**config.mk**
```make
export PLATFORM = asap7
export DESIGN_NAME = uart_rx_frame_deser
export DESIGN_NICKNAME = d
export VERILOG_FILES = /design/src/rtl/uart_pkg.sv /design/src/rtl/uart_rx_out_reg.sv /design/src/rtl/uart_rx_frame_deser.sv
export SDC_FILE = /design/constraint.sdc
export NUM_CORES = 1
export LEC_CHECK = 0
export ABC_AREA = 1
export BUFFER_PORTS_ARGS = -buffer_cell BUFx4_ASAP7_75t_R
export CAP_MARGIN = 5
export CORE_AREA = 1.5 1.5 8.6 8.8
export CORNER = WC
export CTS_BUF_LIST = BUFx8_ASAP7_75t_R BUFx16f_ASAP7_75t_R
export DETAILED_ROUTE_END_ITERATION = 8
export DIE_AREA = 0 0 10.1 10.3
export PLACE_DENSITY_LB_ADDON = 0.05
export SETUP_SLACK_MARGIN = 2.0
export SYNTH_ARGS = -nofsm -noshare
export SYNTH_HDL_FRONTEND = slang
export SYNTH_SLANG_ARGS = --single-unit
```
**constraint.sdc**
```tcl
# times in ps, capacitances in fF
create_clock -name CLK -period 485 [get_ports CLK]
set_clock_uncertainty 15 [all_clocks]
set_input_delay 24.25 -clock CLK [delete_from_list [all_inputs] [get_ports CLK]]
set_output_delay 24.25 -clock CLK [all_outputs]
set_load 0.5 [all_outputs]
```
**src/rtl/uart_pkg.sv**
```systemverilog
// Shared definitions for the UART receive path: FSM encoding, parity
// polarity constants, legal data-width range and the parity check helper.
package uart_pkg;

    typedef enum logic [1:0] {
        ST_IDLE   = 2'd0,
        ST_DATA   = 2'd1,
        ST_PARITY = 2'd2,
        ST_STOP   = 2'd3
    } rx_state_e;

    localparam logic PAR_EVEN = 1'b0;
    localparam logic PAR_ODD  = 1'b1;

    localparam int DW_MIN = 5;
    localparam int DW_MAX = 9;

    // True when the received parity bit disagrees with the data word for the
    // selected parity type (even: total ones even, odd: total ones odd).
    function automatic logic parity_bad(input logic [DW_MAX-1:0] data,
                                        input logic              par_bit,
                                        input logic              par_typ);
        return par_bit ^ (^data) ^ par_typ;
    endfunction

endpackage

```
**src/rtl/uart_rx_out_reg.sv**
```systemverilog
// Output holding register of the RX deserializer: presents one word with a
// valid/ready handshake, its error flags, and a sticky overrun flag.
module uart_rx_out_reg
    import uart_pkg::*;
#(
    parameter int DATA_WIDTH = 8
) (
    input  logic                  clk,
    input  logic                  rst,
    input  logic                  commit_i,
    input  logic [DATA_WIDTH-1:0] data_i,
    input  logic                  par_err_i,
    input  logic                  stop_err_i,
    input  logic                  data_ready_i,
    input  logic                  ovr_clr_i,
    output logic [DATA_WIDTH-1:0] data_o,
    output logic                  valid_o,
    output logic                  par_err_o,
    output logic                  stop_err_o,
    output logic                  overrun_o
);

    logic [DATA_WIDTH-1:0] data_q, data_d;
    logic                  valid_q, valid_d;
    logic                  par_err_q, par_err_d;
    logic                  stop_err_q, stop_err_d;
    logic                  ovr_q, ovr_d;
    logic                  accept_s;

    // Next-state: load on commit when the slot is free (or being freed), else
    // drop the frame and flag overrun; overrun set has priority over clear.
    always_comb begin
        data_d     = data_q;
        valid_d    = valid_q;
        par_err_d  = par_err_q;
        stop_err_d = stop_err_q;
        ovr_d      = ovr_q;
        accept_s   = valid_q && data_ready_i;

        if (commit_i && (!valid_q || accept_s)) begin
            data_d     = data_i;
            par_err_d  = par_err_i;
            stop_err_d = stop_err_i;
            valid_d    = 1'b1;
        end else if (accept_s) begin
            valid_d    = 1'b0;
        end else begin
            valid_d    = valid_q;
        end

        if (commit_i && valid_q && !accept_s) begin
            ovr_d = 1'b1;
        end else if (ovr_clr_i) begin
            ovr_d = 1'b0;
        end else begin
            ovr_d = ovr_q;
        end
    end

    // Holding register flops with asynchronous reset.
    always_ff @(posedge clk or posedge rst) begin
        if (rst) begin
            data_q     <= '0;
            valid_q    <= 1'b0;
            par_err_q  <= 1'b0;
            stop_err_q <= 1'b0;
            ovr_q      <= 1'b0;
        end else begin
            data_q     <= data_d;
            valid_q    <= valid_d;
            par_err_q  <= par_err_d;
            stop_err_q <= stop_err_d;
            ovr_q      <= ovr_d;
        end
    end

    assign data_o     = data_q;
    assign valid_o    = valid_q;
    assign par_err_o  = par_err_q;
    assign stop_err_o = stop_err_q;
    assign overrun_o  = ovr_q;

endmodule

```
**src/rtl/uart_rx_frame_deser.sv**
```systemverilog
// UART receive deserializer: frame FSM, bit counter and shift register for
// one frame (data, optional parity, stop), committing into uart_rx_out_reg.
module uart_rx_frame_deser
    import uart_pkg::*;
#(
    parameter int DATA_WIDTH  = 8,
    parameter int EDGE_WIDTH  = 4,
    parameter int SAMPLE_EDGE = 7,
    parameter int MSB_FIRST   = 0
) (
    input  logic                  CLK,
    input  logic                  RST,
    input  logic                  Start_Det,
    input  logic                  Deser_EN,
    input  logic [EDGE_WIDTH-1:0] Edge_count,
    input  logic                  Sampled_Bit_Deser,
    input  logic                  PAR_EN,
    input  logic                  PAR_TYP,
    input  logic                  Data_Ready,
    input  logic                  Ovr_Clr,
    output logic [DATA_WIDTH-1:0] P_Data_Deser,
    output logic                  Data_Valid,
    output logic                  Parity_Err,
    output logic                  Stop_Err,
    output logic                  Overrun,
    output logic                  Busy
);

    localparam int CW = $clog2(DATA_WIDTH + 1);

    if (DATA_WIDTH < DW_MIN || DATA_WIDTH > DW_MAX) begin : g_bad_width
        $error("uart_rx_frame_deser: DATA_WIDTH out of range");
    end

    rx_state_e             state_q, state_d;
    logic [CW-1:0]         bit_cnt_q, bit_cnt_d;
    logic [DATA_WIDTH-1:0] sr_q, sr_d;
    logic                  par_en_q, par_en_d;
    logic                  par_typ_q, par_typ_d;
    logic                  par_bad_q, par_bad_d;
    logic                  tick_s;
    logic                  commit_s;
    logic [DW_MAX-1:0]     sr_ext_s;

    // Frame FSM next-state, shifting, parity evaluation and commit strobe.
    always_comb begin
        state_d   = state_q;
        bit_cnt_d = bit_cnt_q;
        sr_d      = sr_q;
        par_en_d  = par_en_q;
        par_typ_d = par_typ_q;
        par_bad_d = par_bad_q;
        commit_s  = 1'b0;
        tick_s    = Deser_EN && (Edge_count == EDGE_WIDTH'(SAMPLE_EDGE));
        sr_ext_s  = '0;
        sr_ext_s[DATA_WIDTH-1:0] = sr_q;

        case (state_q)
            ST_IDLE: begin
                if (Start_Det) begin
                    state_d   = ST_DATA;
                    bit_cnt_d = '0;
                    par_en_d  = PAR_EN;
                    par_typ_d = PAR_TYP;
                    par_bad_d = 1'b0;
                end else begin
                    state_d   = ST_IDLE;
                end
            end
            ST_DATA: begin
                if (!Deser_EN) begin
                    state_d = ST_IDLE;
                end else if (tick_s) begin
                    if (MSB_FIRST != 0) begin
                        sr_d = {sr_q[DATA_WIDTH-2:0], Sampled_Bit_Deser};
                    end else begin
                        sr_d = {Sampled_Bit_Deser, sr_q[DATA_WIDTH-1:1]};
                    end
                    bit_cnt_d = bit_cnt_q + CW'(1);
                    if (bit_cnt_q == CW'(DATA_WIDTH - 1)) begin
                        state_d = par_en_q ? ST_PARITY : ST_STOP;
                    end else begin
                        state_d = ST_DATA;
                    end
                end else begin
                    state_d = ST_DATA;
                end
            end
            ST_PARITY: begin
                if (!Deser_EN) begin
                    state_d = ST_IDLE;
                end else if (tick_s) begin
                    par_bad_d = parity_bad(sr_ext_s, Sampled_Bit_Deser, par_typ_q);
                    state_d   = ST_STOP;
                end else begin
                    state_d   = ST_PARITY;
                end
            end
            ST_STOP: begin
                if (!Deser_EN) begin
                    state_d  = ST_IDLE;
                end else if (tick_s) begin
                    commit_s = 1'b1;
                    state_d  = ST_IDLE;
                end else begin
                    state_d  = ST_STOP;
                end
            end
            default: begin
                state_d = ST_IDLE;
            end
        endcase
    end

    // Frame state flops with asynchronous reset.
    always_ff @(posedge CLK or posedge RST) begin
        if (RST) begin
            state_q   <= ST_IDLE;
            bit_cnt_q <= '0;
            sr_q      <= '0;
            par_en_q  <= 1'b0;
            par_typ_q <= PAR_EVEN;
            par_bad_q <= 1'b0;
        end else begin
            state_q   <= state_d;
            bit_cnt_q <= bit_cnt_d;
            sr_q      <= sr_d;
            par_en_q  <= par_en_d;
            par_typ_q <= par_typ_d;
            par_bad_q <= par_bad_d;
        end
    end

    assign Busy = (state_q != ST_IDLE);

    uart_rx_out_reg #(
        .DATA_WIDTH (DATA_WIDTH)
    ) u_out_reg (
        .clk          (CLK),
        .rst          (RST),
        .commit_i     (commit_s),
        .data_i       (sr_q),
        .par_err_i    (par_bad_q),
        .stop_err_i   (~Sampled_Bit_Deser),
        .data_ready_i (Data_Ready),
        .ovr_clr_i    (Ovr_Clr),
        .data_o       (P_Data_Deser),
        .valid_o      (Data_Valid),
        .par_err_o    (Parity_Err),
        .stop_err_o   (Stop_Err),
        .overrun_o    (Overrun)
    );

endmodule

```
==> flow_metrics.tcl, run 1 <==
set metrics [dict create \
    whs_ps 2.98 \
    gr-total-overflow 0 \
    die_area_um2 104 \
    final-setup-viol-count 0 \
    die_h_um 10.3 \
    routedWlPerCell_um 1.40 \
    layout_setup_ws_ps 78.3 \
    dp.cells 270 \
    fmax_mhz 2460 \
    cts_root_buf "BUFx8" \
    path_class "reg -> reg" \
    synthAdderAreaFrac_pct 0 \
    end_kind "flip-flop" \
    grt_pass1_vias 1579 \
    syn_avg_cell_area_um2 0.144 \
    wl_m3_um 222 \
    crit_fanout 13 \
    dr.pass1.iters 3 \
    io_buffers 25 \
    setup_tns_ps 0 \
    synth-xor-area-share_pct 7.68 \
    mappedNetlistArea_um2 24.5 \
    clk_pin_slew_worst_paths_ps 20 \
    cp.required_ps 528 \
    ys_types 31 \
    vias 1510 \
    drv_slew 0 \
    cts_max_level 2 \
    fin_nets 244 \
    ys_seq_elements 29 \
    antenna_left 0 \
    gp_congestion 0.510 \
    ios 26 \
    outcome "completed" \
    preCtsSetupSlack_ps 81.5 \
    crit_path_start_kind "flip-flop" \
    maxCapViolations 0 \
    cts.sinks 29 \
    drt-total-wl_um 397 \
    synth_compound_area_share_pct 16.8 \
    numCtsBuffers 5 \
    insertion_delay_ps 65 \
    fillCellCount 272 \
    ir_drop_mv 1.63 \
    drt_iter0_drc 18 \
    cts_tree "done" \
    hold_class "in -> async" \
    fin_cells 284 \
    via_per_inst 5.32 \
    core_area_um2 49.7 \
    worst_slew_pin_slew_ps 191 \
    post-route-period-util_pct 83.9 \
    grt.total_usage_pct 4.95 \
    wl_m2_um 130 \
    wl_m4_um 21 \
    initial_utilization_pct 49.3 \
    grt_pass1_wl_um 670 \
    seq_area_frac_synth_pct 44.9 \
    max-slew-margin-rel_pct 40.5 \
    synth_area_leaders "DFFASRHQNx1 45%, NOR2x1 7.5%, AO21x2 5.8%" \
    leakagePower_nw 334 \
    rsz0062_at_grt "no" \
    yosys.area.top_type "DFFASRHQNx1" \
    drc 0 \
    netlist.area_leader.share_pct 44.9 \
    fp-row-count 26 \
    synth_warnings 1 \
    yosys.area_share.simple_pct 21.5 \
    die_x_um 10.1 \
    antenna_cells 0 \
    drive_gt1_share_pct 32.3 \
    area_growth_pct 24.5 \
    synth_comb_area_leader "simple AND/OR/NAND/NOR gates" \
    power_density_nw_per_um2 5840 \
    dp_hpwl_um 323 \
    cp.arrival_ps 449 \
    grt_start_max_net_pins 30 \
    layout_min_cycle_time_ps 407 \
    hold_violations 0 \
    clock_path_buffers 2 \
    syn_inst 170 \
]
[stage by stage]
stage                     utilization [%]  area [µm²]  total power [mW]
after floorplan                         -        25.7             0.122
after global placement               58.4        29.0             0.128
after detailed placement             58.4        29.0             0.131
after CTS                            61.4        30.5             0.179
after global routing                 61.4        30.5             0.184
final                                61.4        30.5             0.178
[worst max-delay path, stage by stage, from the launching register on]
cell	delay (ps)
DFFASRHQNx1	111
INVx2	30
NOR2x2	26
AND3x1	67
BUFx2	76
NOR2x1	30
AO21x2	43
[cell type report]
class | instances | area, µm² | share of cell area, %
tie | 29 | 1.27 | 4.16
clock buffer | 5 | 0.875 | 2.87
multi-input combinational | 104 | 11.3 | 37.0
inverter | 30 | 1.34 | 4.40
clock inverter | 3 | 0.160 | 0.526
timing repair buffer | 32 | 3.06 | 10.0
tap | 52 | 1.52 | 4.97
sequential | 29 | 11.0 | 36.1
[repair_timing]
item,4_1_cts,5_1_grt
resized for setup,0,0
hold buffers,6,0
endpoints found under the hold margin,8,0
setup buffers,0,0
[Yosys cell counts, drive strengths merged]
master and count:
INV 30, DFFASRHQN 29, NOR2 24, AO21 22, NAND2 15, OAI21 7
BUF 6, XOR2 6, AND2 5, AND3 5, XNOR2 5, OA21 4
OR3 4, AOI21 2, AOI22 2, AO32 1, NAND3 1, OA211 1
TIEHI 1
[kinds of logic after synthesis]
family | count (synthesis)
simple gates | 54
compound gates | 39
buf+inv | 36
flops | 29
xor+xnor | 11
other cells | 1
[where the power goes]
| group | switching, mW | total [mW] | internal, mW |
|---|---|---|---|
| Sequential | 0.0156 | 0.0669 | 0.0512 |
| Combinational | 0.0305 | 0.0636 | 0.0328 |
| Clock | 0.0193 | 0.0477 | 0.0284 |
[path summary, 6_finish.rpt]
path / from / depth (start not counted) / endpoint / slack (ps)
max: state_q[1] / 6 / sr_q[6] / 78
min: RST / 2 / u_out_reg.data_o[7] / 3
max reg2reg: state_q[1] / 6 / sr_q[6] / 78
min reg2reg: bit_cnt_q[3] / 1 / bit_cnt_q[3] / 68
max in group asynchronous: RST / 2 / bit_cnt_q[3] / 412
min in group CLK: Ovr_Clr / 4 / u_out_reg.overrun_o / 10
[cell usage in the layout, fill, tap and decap left out, types with 5 or more instances in the layout]
cell         instances
XOR2x1               5
AO21x1               8
AO21x2              14
OAI21x1              7
BUFx4               25
BUFx8                5
NAND2x1             13
NOR2x1              21
INVx1               29
BUFx2                7
TIEHIx1             29
DFFASRHQNx1         29
[registers in the layout, indices dropped and copies added, names as in the netlist]
signal                count
sr_q                      8
u_out_reg.data_o          8
bit_cnt_q                 4
state_q                   2
par_bad_q                 1
par_en_q                  1
par_typ_q                 1
u_out_reg.overrun_o       1
u_out_reg.par_err_o       1
u_out_reg.stop_err_o      1
u_out_reg.valid_o         1
[metal layers]
metal,track usage [%],vias to the layer above,share of wire [%]
M3,11.0,60,56
M1,-,606,-
M2,9.13,819,33
M7,0,-,0
M5,2.24,0,5.5
M6,0,0,0
M4,1.54,25,5.3
Note: power is estimated with default switching activity, not from simulation.
==> inputs of run 2 (changes only) <==
- clock period: 485 -> 370 ps (I/O delays scaled with it)
==> run 2 against run 1 <==
Compared with the run above: the run now ends with hold timing unresolved; routed wire length increased by 10%; register-to-register slack lost 61 ps; clock power rose by 60%; maximum frequency rose by 15%; non-clock buffer count up 10; first-iteration DRC count rose by 61%; clock-buffer cell count rose by 2; worst setup slack lost 61 ps; critical endpoint is now sr_q[7]; critical path type unchanged.
==> flow_metrics.tcl, run 2 (same netlist as run 1, synthesis figures left out) <==
set metrics [dict create \
    grt_use_m3_pct 11.7 \
    io_buffers 25 \
    worst_slew_pin_slew_ps 192 \
    outcome "finished, violations left" \
    grt.total_usage_pct 5.45 \
    crit_path_start_kind "flip-flop" \
    dr.pass1.iters 3 \
    r2r_slack_ps 18 \
    cts_tree "done" \
    grt_pass1_vias 1604 \
    cts.sinks 29 \
    post-route-period-util_pct 95.2 \
    cts_root_buf "BUFx8" \
    clock_path_buffers 2 \
    cp.required_ps 391 \
    via_per_inst 5.44 \
    max-slew-margin-rel_pct 40.1 \
    area_growth_pct 30.5 \
    drive_gt1_share_pct 36.1 \
    fp-row-count 26 \
    grt_busiest_layer "M3" \
    insertion_delay_ps 65 \
    gp_congestion 0.520 \
    cts_max_level 2 \
    regArea_um2 11.0 \
    final_area_um2 32.0 \
    initial_utilization_pct 49.3 \
    maxCapViolations 0 \
    worstRegToRegCells 4 \
    violations "hold timing" \
    timing.rr.end "sr_q[7]" \
    m4_usage_pct 1.98 \
    grt_start_max_net_pins 30 \
    power_density_nw_per_um2 7910 \
    rsz0062_at_grt "no" \
    core_area_um2 49.7 \
    whs_ps -0.0895 \
    end_kind "flip-flop" \
    fmax_mhz 2840 \
    drt-total-wl_um 438 \
    hold_violations 2 \
    postCtsSetupBuffers 0 \
    clk_pin_slew_worst_paths_ps 20 \
    die_area_um2 104 \
    routedWlPerCell_um 1.48 \
    drc 0 \
    ir_drop_mv 2.10 \
    antenna_left 0 \
    layout_min_cycle_time_ps 352 \
    die_h_um 10.3 \
    multi_input_area_um2 11.7 \
    drv_slew 0 \
    antenna_cells 0 \
    crit_fanout 13 \
    ios 26 \
    use_m2_pct 10.1 \
    drt_iter0_drc 29 \
    vias 1609 \
    fillCellCount 277 \
    gr-total-overflow 0 \
    hold_class "in -> async" \
    path_class "reg -> reg" \
    final-setup-viol-count 0 \
    leakagePower_nw 362 \
    dp_hpwl_um 328 \
    grt_pass1_wl_um 716 \
    final_cell_mix "29 x DFFASRHQNx1, 29 x TIEHIx1, 28 x INVx1, 25 x BUFx4, 21 x NOR2x1" \
    die_x_um 10.1 \
    cp.arrival_ps 373 \
    setup_tns_ps 0 \
    numCtsBuffers 5 \
    r2r-start "state_q[0]" \
    dpl_cell_area_um2 29.9 \
    fin_nets 256 \
]
==> run 2: stage by stage <==
step | setup WS, ps | std cells | util [%] | total power, mW
after floorplan | 8.34 | 198 | - | 0.160
after global placement | 6.74 | 280 | 60.1 | 0.174
after detailed placement | 0.995 | 280 | 60.1 | 0.177
after CTS | 7.83 | 295 | 63.8 | 0.255
after global routing | 7.14 | 296 | 64.4 | 0.262
final | 17.6 | 296 | 64.4 | 0.253
==> run 2: routing by layer <==
layer	up-vias	share of wire (%)	wire (µm)
M5	0	5.3	23
M4	23	5.9	26
M7	-	0	0
M6	0	0	0
M3	66	56	245
M2	889	33	143
M1	631	-	-
==> run 2: worst max-delay path, cell delays in order, from the launching register on <==
cell and delay (ps):
DFFASRHQNx1 113, NOR2x2 24, AND3x1 65, BUFx5 64
AO21x2 39
==> run 2: repair_timing <==
item / CTS / global route
hold buffers: 6 / 0
hold endpoints to repair: 8 / 0
pin swaps: 1 / 1
endpoints found under the setup margin: 9 / 10
cloned: 1 / 1
resized for setup: 0 / 3
==> run 2: worst max-delay path by stage <==
| stage | from | to | slack, ps | cells past startpoint |
|---|---|---|---|---|
| 2_1_floorplan | state_q[1] | sr_q[5] | 8 | 7 |
| 3_3_place_gp | state_q[1] | u_out_reg.data_o[3] | 7 | 6 |
| 3_5_place_dp | state_q[1] | u_out_reg.data_o[4] | 1 | 6 |
| 4_1_cts | state_q[1] | u_out_reg.data_o[4] | 8 | 6 |
| 5_1_grt | state_q[1] | sr_q[5] | 7 | 6 |
| 6_report | state_q[0] | sr_q[7] | 18 | 4 |
==> run 2: area by class of cell <==
| cell class | instances | area share (%) |
|---|---|---|
| well taps | 52 | 4.74 |
| clock inverters | 1 | 0.182 |
| clock buffers | 7 | 3.83 |
| repair buffers | 42 | 12.2 |
| tie cells | 29 | 3.97 |
| inverters | 30 | 4.20 |
| multi-input cells | 106 | 36.5 |
| flip-flops and latches | 29 | 34.4 |
==> run 2: power breakdown <==
group,switching (mW),internal [mW],leakage [nW],total [mW]
clock,0.0258,0.0505,23.8,0.0763
sequential,0.0141,0.0670,60.4,0.0812
combinational,0.0469,0.0483,278,0.0955
total,0.0868,0.166,362,0.253
==> inputs of run 3 (changes only) <==
- MAX_ROUTING_LAYER: unset -> M5
==> run 3 against run 2 <==
Compared with the run above: the run still ends with hold timing unresolved; clock-buffer cell count decreased by 2; non-clock buffer count did not move; sequential share of layout area increased by 0.30 points; total power shrank 5.3%; combinational power shrank 0.6%; largest cell class unchanged.
==> flow_metrics.tcl, run 3 (same netlist as run 1, synthesis figures left out) <==
set metrics [dict create \
    ios 26 \
    antenna_left 0 \
    worstRegToRegCells 4 \
    preCtsSetupSlack_ps 1.48 \
    end_kind "flip-flop" \
    drt-total-wl_um 416 \
    cp.required_ps 391 \
    setup_tns_ps 0 \
    die_h_um 10.3 \
    final_area_um2 31.7 \
    final-setup-viol-count 0 \
    r2r-start "state_q[0]" \
    vias 1614 \
    wl_m2_um 144 \
    cts_max_level 2 \
    rsz0062_at_grt "no" \
    antenna_cells 0 \
    grt.total_usage_pct 6.97 \
    drive_gt1_share_pct 35.7 \
    dr.pass1.iters 2 \
    numCtsBuffers 5 \
    path_class "reg -> reg" \
    hold_class "in -> async" \
    cts.sinks 29 \
    grt_pass1_wl_um 715 \
    violations "hold timing" \
    maxCapViolations 0 \
    initial_utilization_pct 49.3 \
    gr-total-overflow 0 \
    ir_drop_mv 1.89 \
    gp_congestion 0.569 \
    drv_slew 0 \
    wl_m4_um 25 \
    io_buffers 25 \
    cts_tree "done" \
    finalPower_mw 0.239 \
    wl_m3_um 220 \
    cts_root_buf "BUFx8" \
    postCtsSetupBuffers 0 \
    routedWlPerCell_um 1.41 \
    timing.rr.end "sr_q[0]" \
    die_x_um 10.1 \
    insertion_delay_ps 65 \
    worst_slew_pin_slew_ps 199 \
    dpl_cell_area_um2 29.8 \
    area_growth_pct 29.4 \
    r2r_slack_ps 15 \
    grt_pass1_vias 1591 \
    clock_path_buffers 2 \
    final_cell_mix "29 x INVx1, 29 x DFFASRHQNx1, 29 x TIEHIx1, 25 x BUFx4, 21 x NOR2x1" \
    outcome "finished, violations left" \
    dp_hpwl_um 318 \
    core_area_um2 49.7 \
    crit_path_start_kind "flip-flop" \
    hold_violations 4 \
    cp.arrival_ps 376 \
    whs_ps -1.92 \
    fmax_mhz 2820 \
    via_per_inst 5.45 \
    layout_setup_ws_ps 14.8 \
    leakagePower_nw 355 \
    layout_min_cycle_time_ps 355 \
    crit_fanout 13 \
    drt_iter0_drc 24 \
    fp-row-count 26 \
    max-slew-margin-rel_pct 37.9 \
    power_density_nw_per_um2 7550 \
    drc 0 \
    clk_pin_slew_worst_paths_ps 20 \
    post-route-period-util_pct 96.0 \
    fin_nets 256 \
    die_area_um2 104 \
    grt_start_max_net_pins 30 \
]
-- run 3: cell count changes in the layout (fill, tap and decap cells not counted) --
| cell | previous run | this run |
|---|---|---|
| INVx2 | 3 | 4 |
| BUFx3 | 0 | 1 |
| INVx1 | 28 | 29 |
| BUFx5 | 1 | 0 |
| BUFx8 | 7 | 5 |
-- run 3: worst max-delay path by stage --
stage	from	endpoint	slack, ps	depth (start not counted)
5_1_grt	state_q[0]	sr_q[0]	4	4
4_1_cts	state_q[1]	u_out_reg.data_o[3]	7	6
3_5_place_dp	state_q[1]	u_out_reg.data_o[5]	1	6
6_report	state_q[0]	sr_q[0]	15	4
2_1_floorplan	state_q[1]	sr_q[5]	8	7
3_3_place_gp	state_q[1]	u_out_reg.data_o[3]	7	6
-- run 3: power breakdown --
part / internal (mW) / switching (mW) / total, mW
clock network: 0.0373 / 0.0260 / 0.0633
logic: 0.0483 / 0.0463 / 0.0949
registers: 0.0670 / 0.0141 / 0.0812
-- run 3: through the flow --
stage,utilization [%],hold slack (ps),std cells
CTS,63.2,1.66,295
finish,63.8,-1.92,296
detailed placement,60.1,52.1,280
floorplan,-,7.88,198
global placement,60.1,51.5,280
global route,63.8,1.19,296
-- run 3: final cells by class --
cell class                      instances  area (µm²)
Timing Repair Buffer                   42        3.88
Tap cell                               52        1.52
Sequential cell                        29        11.0
Multi-Input combinational cell        106        11.7
Fill cell                             269        18.0
Clock buffer                            5       0.875
Clock inverter                          3       0.160
Inverter                               30        1.34
Tie cell                               29        1.27
-- run 3: what timing repair did --
| action | in CTS | in global routing |
|---|---|---|
| pin swaps | 1 | 1 |
| endpoints found under the hold margin | 8 | 0 |
| resized for setup | 0 | 3 |
| setup endpoints to repair | 4 | 8 |
| hold buffers | 6 | 0 |
| cloned | 1 | 1 |
-- run 3: worst max-delay path, cell delays in order (launching register included) --
cell and delay, ps:
DFFASRHQNx1 113, NOR2x2 24, AND3x1 65, BUFx3 65, OA21x2 43
-- run 3: routing by layer --
| metal | GRT usage (%) | share of wire [%] | vias to the layer above |
|---|---|---|---|
| M7 | - | 0 | - |
| M3 | 10.9 | 53 | 61 |
| M4 | 2.18 | 6.0 | 25 |
| M5 | 2.55 | 6.0 | 0 |
| M2 | 10.5 | 35 | 897 |
| M6 | - | 0 | 0 |
| M1 | - | - | 631 |
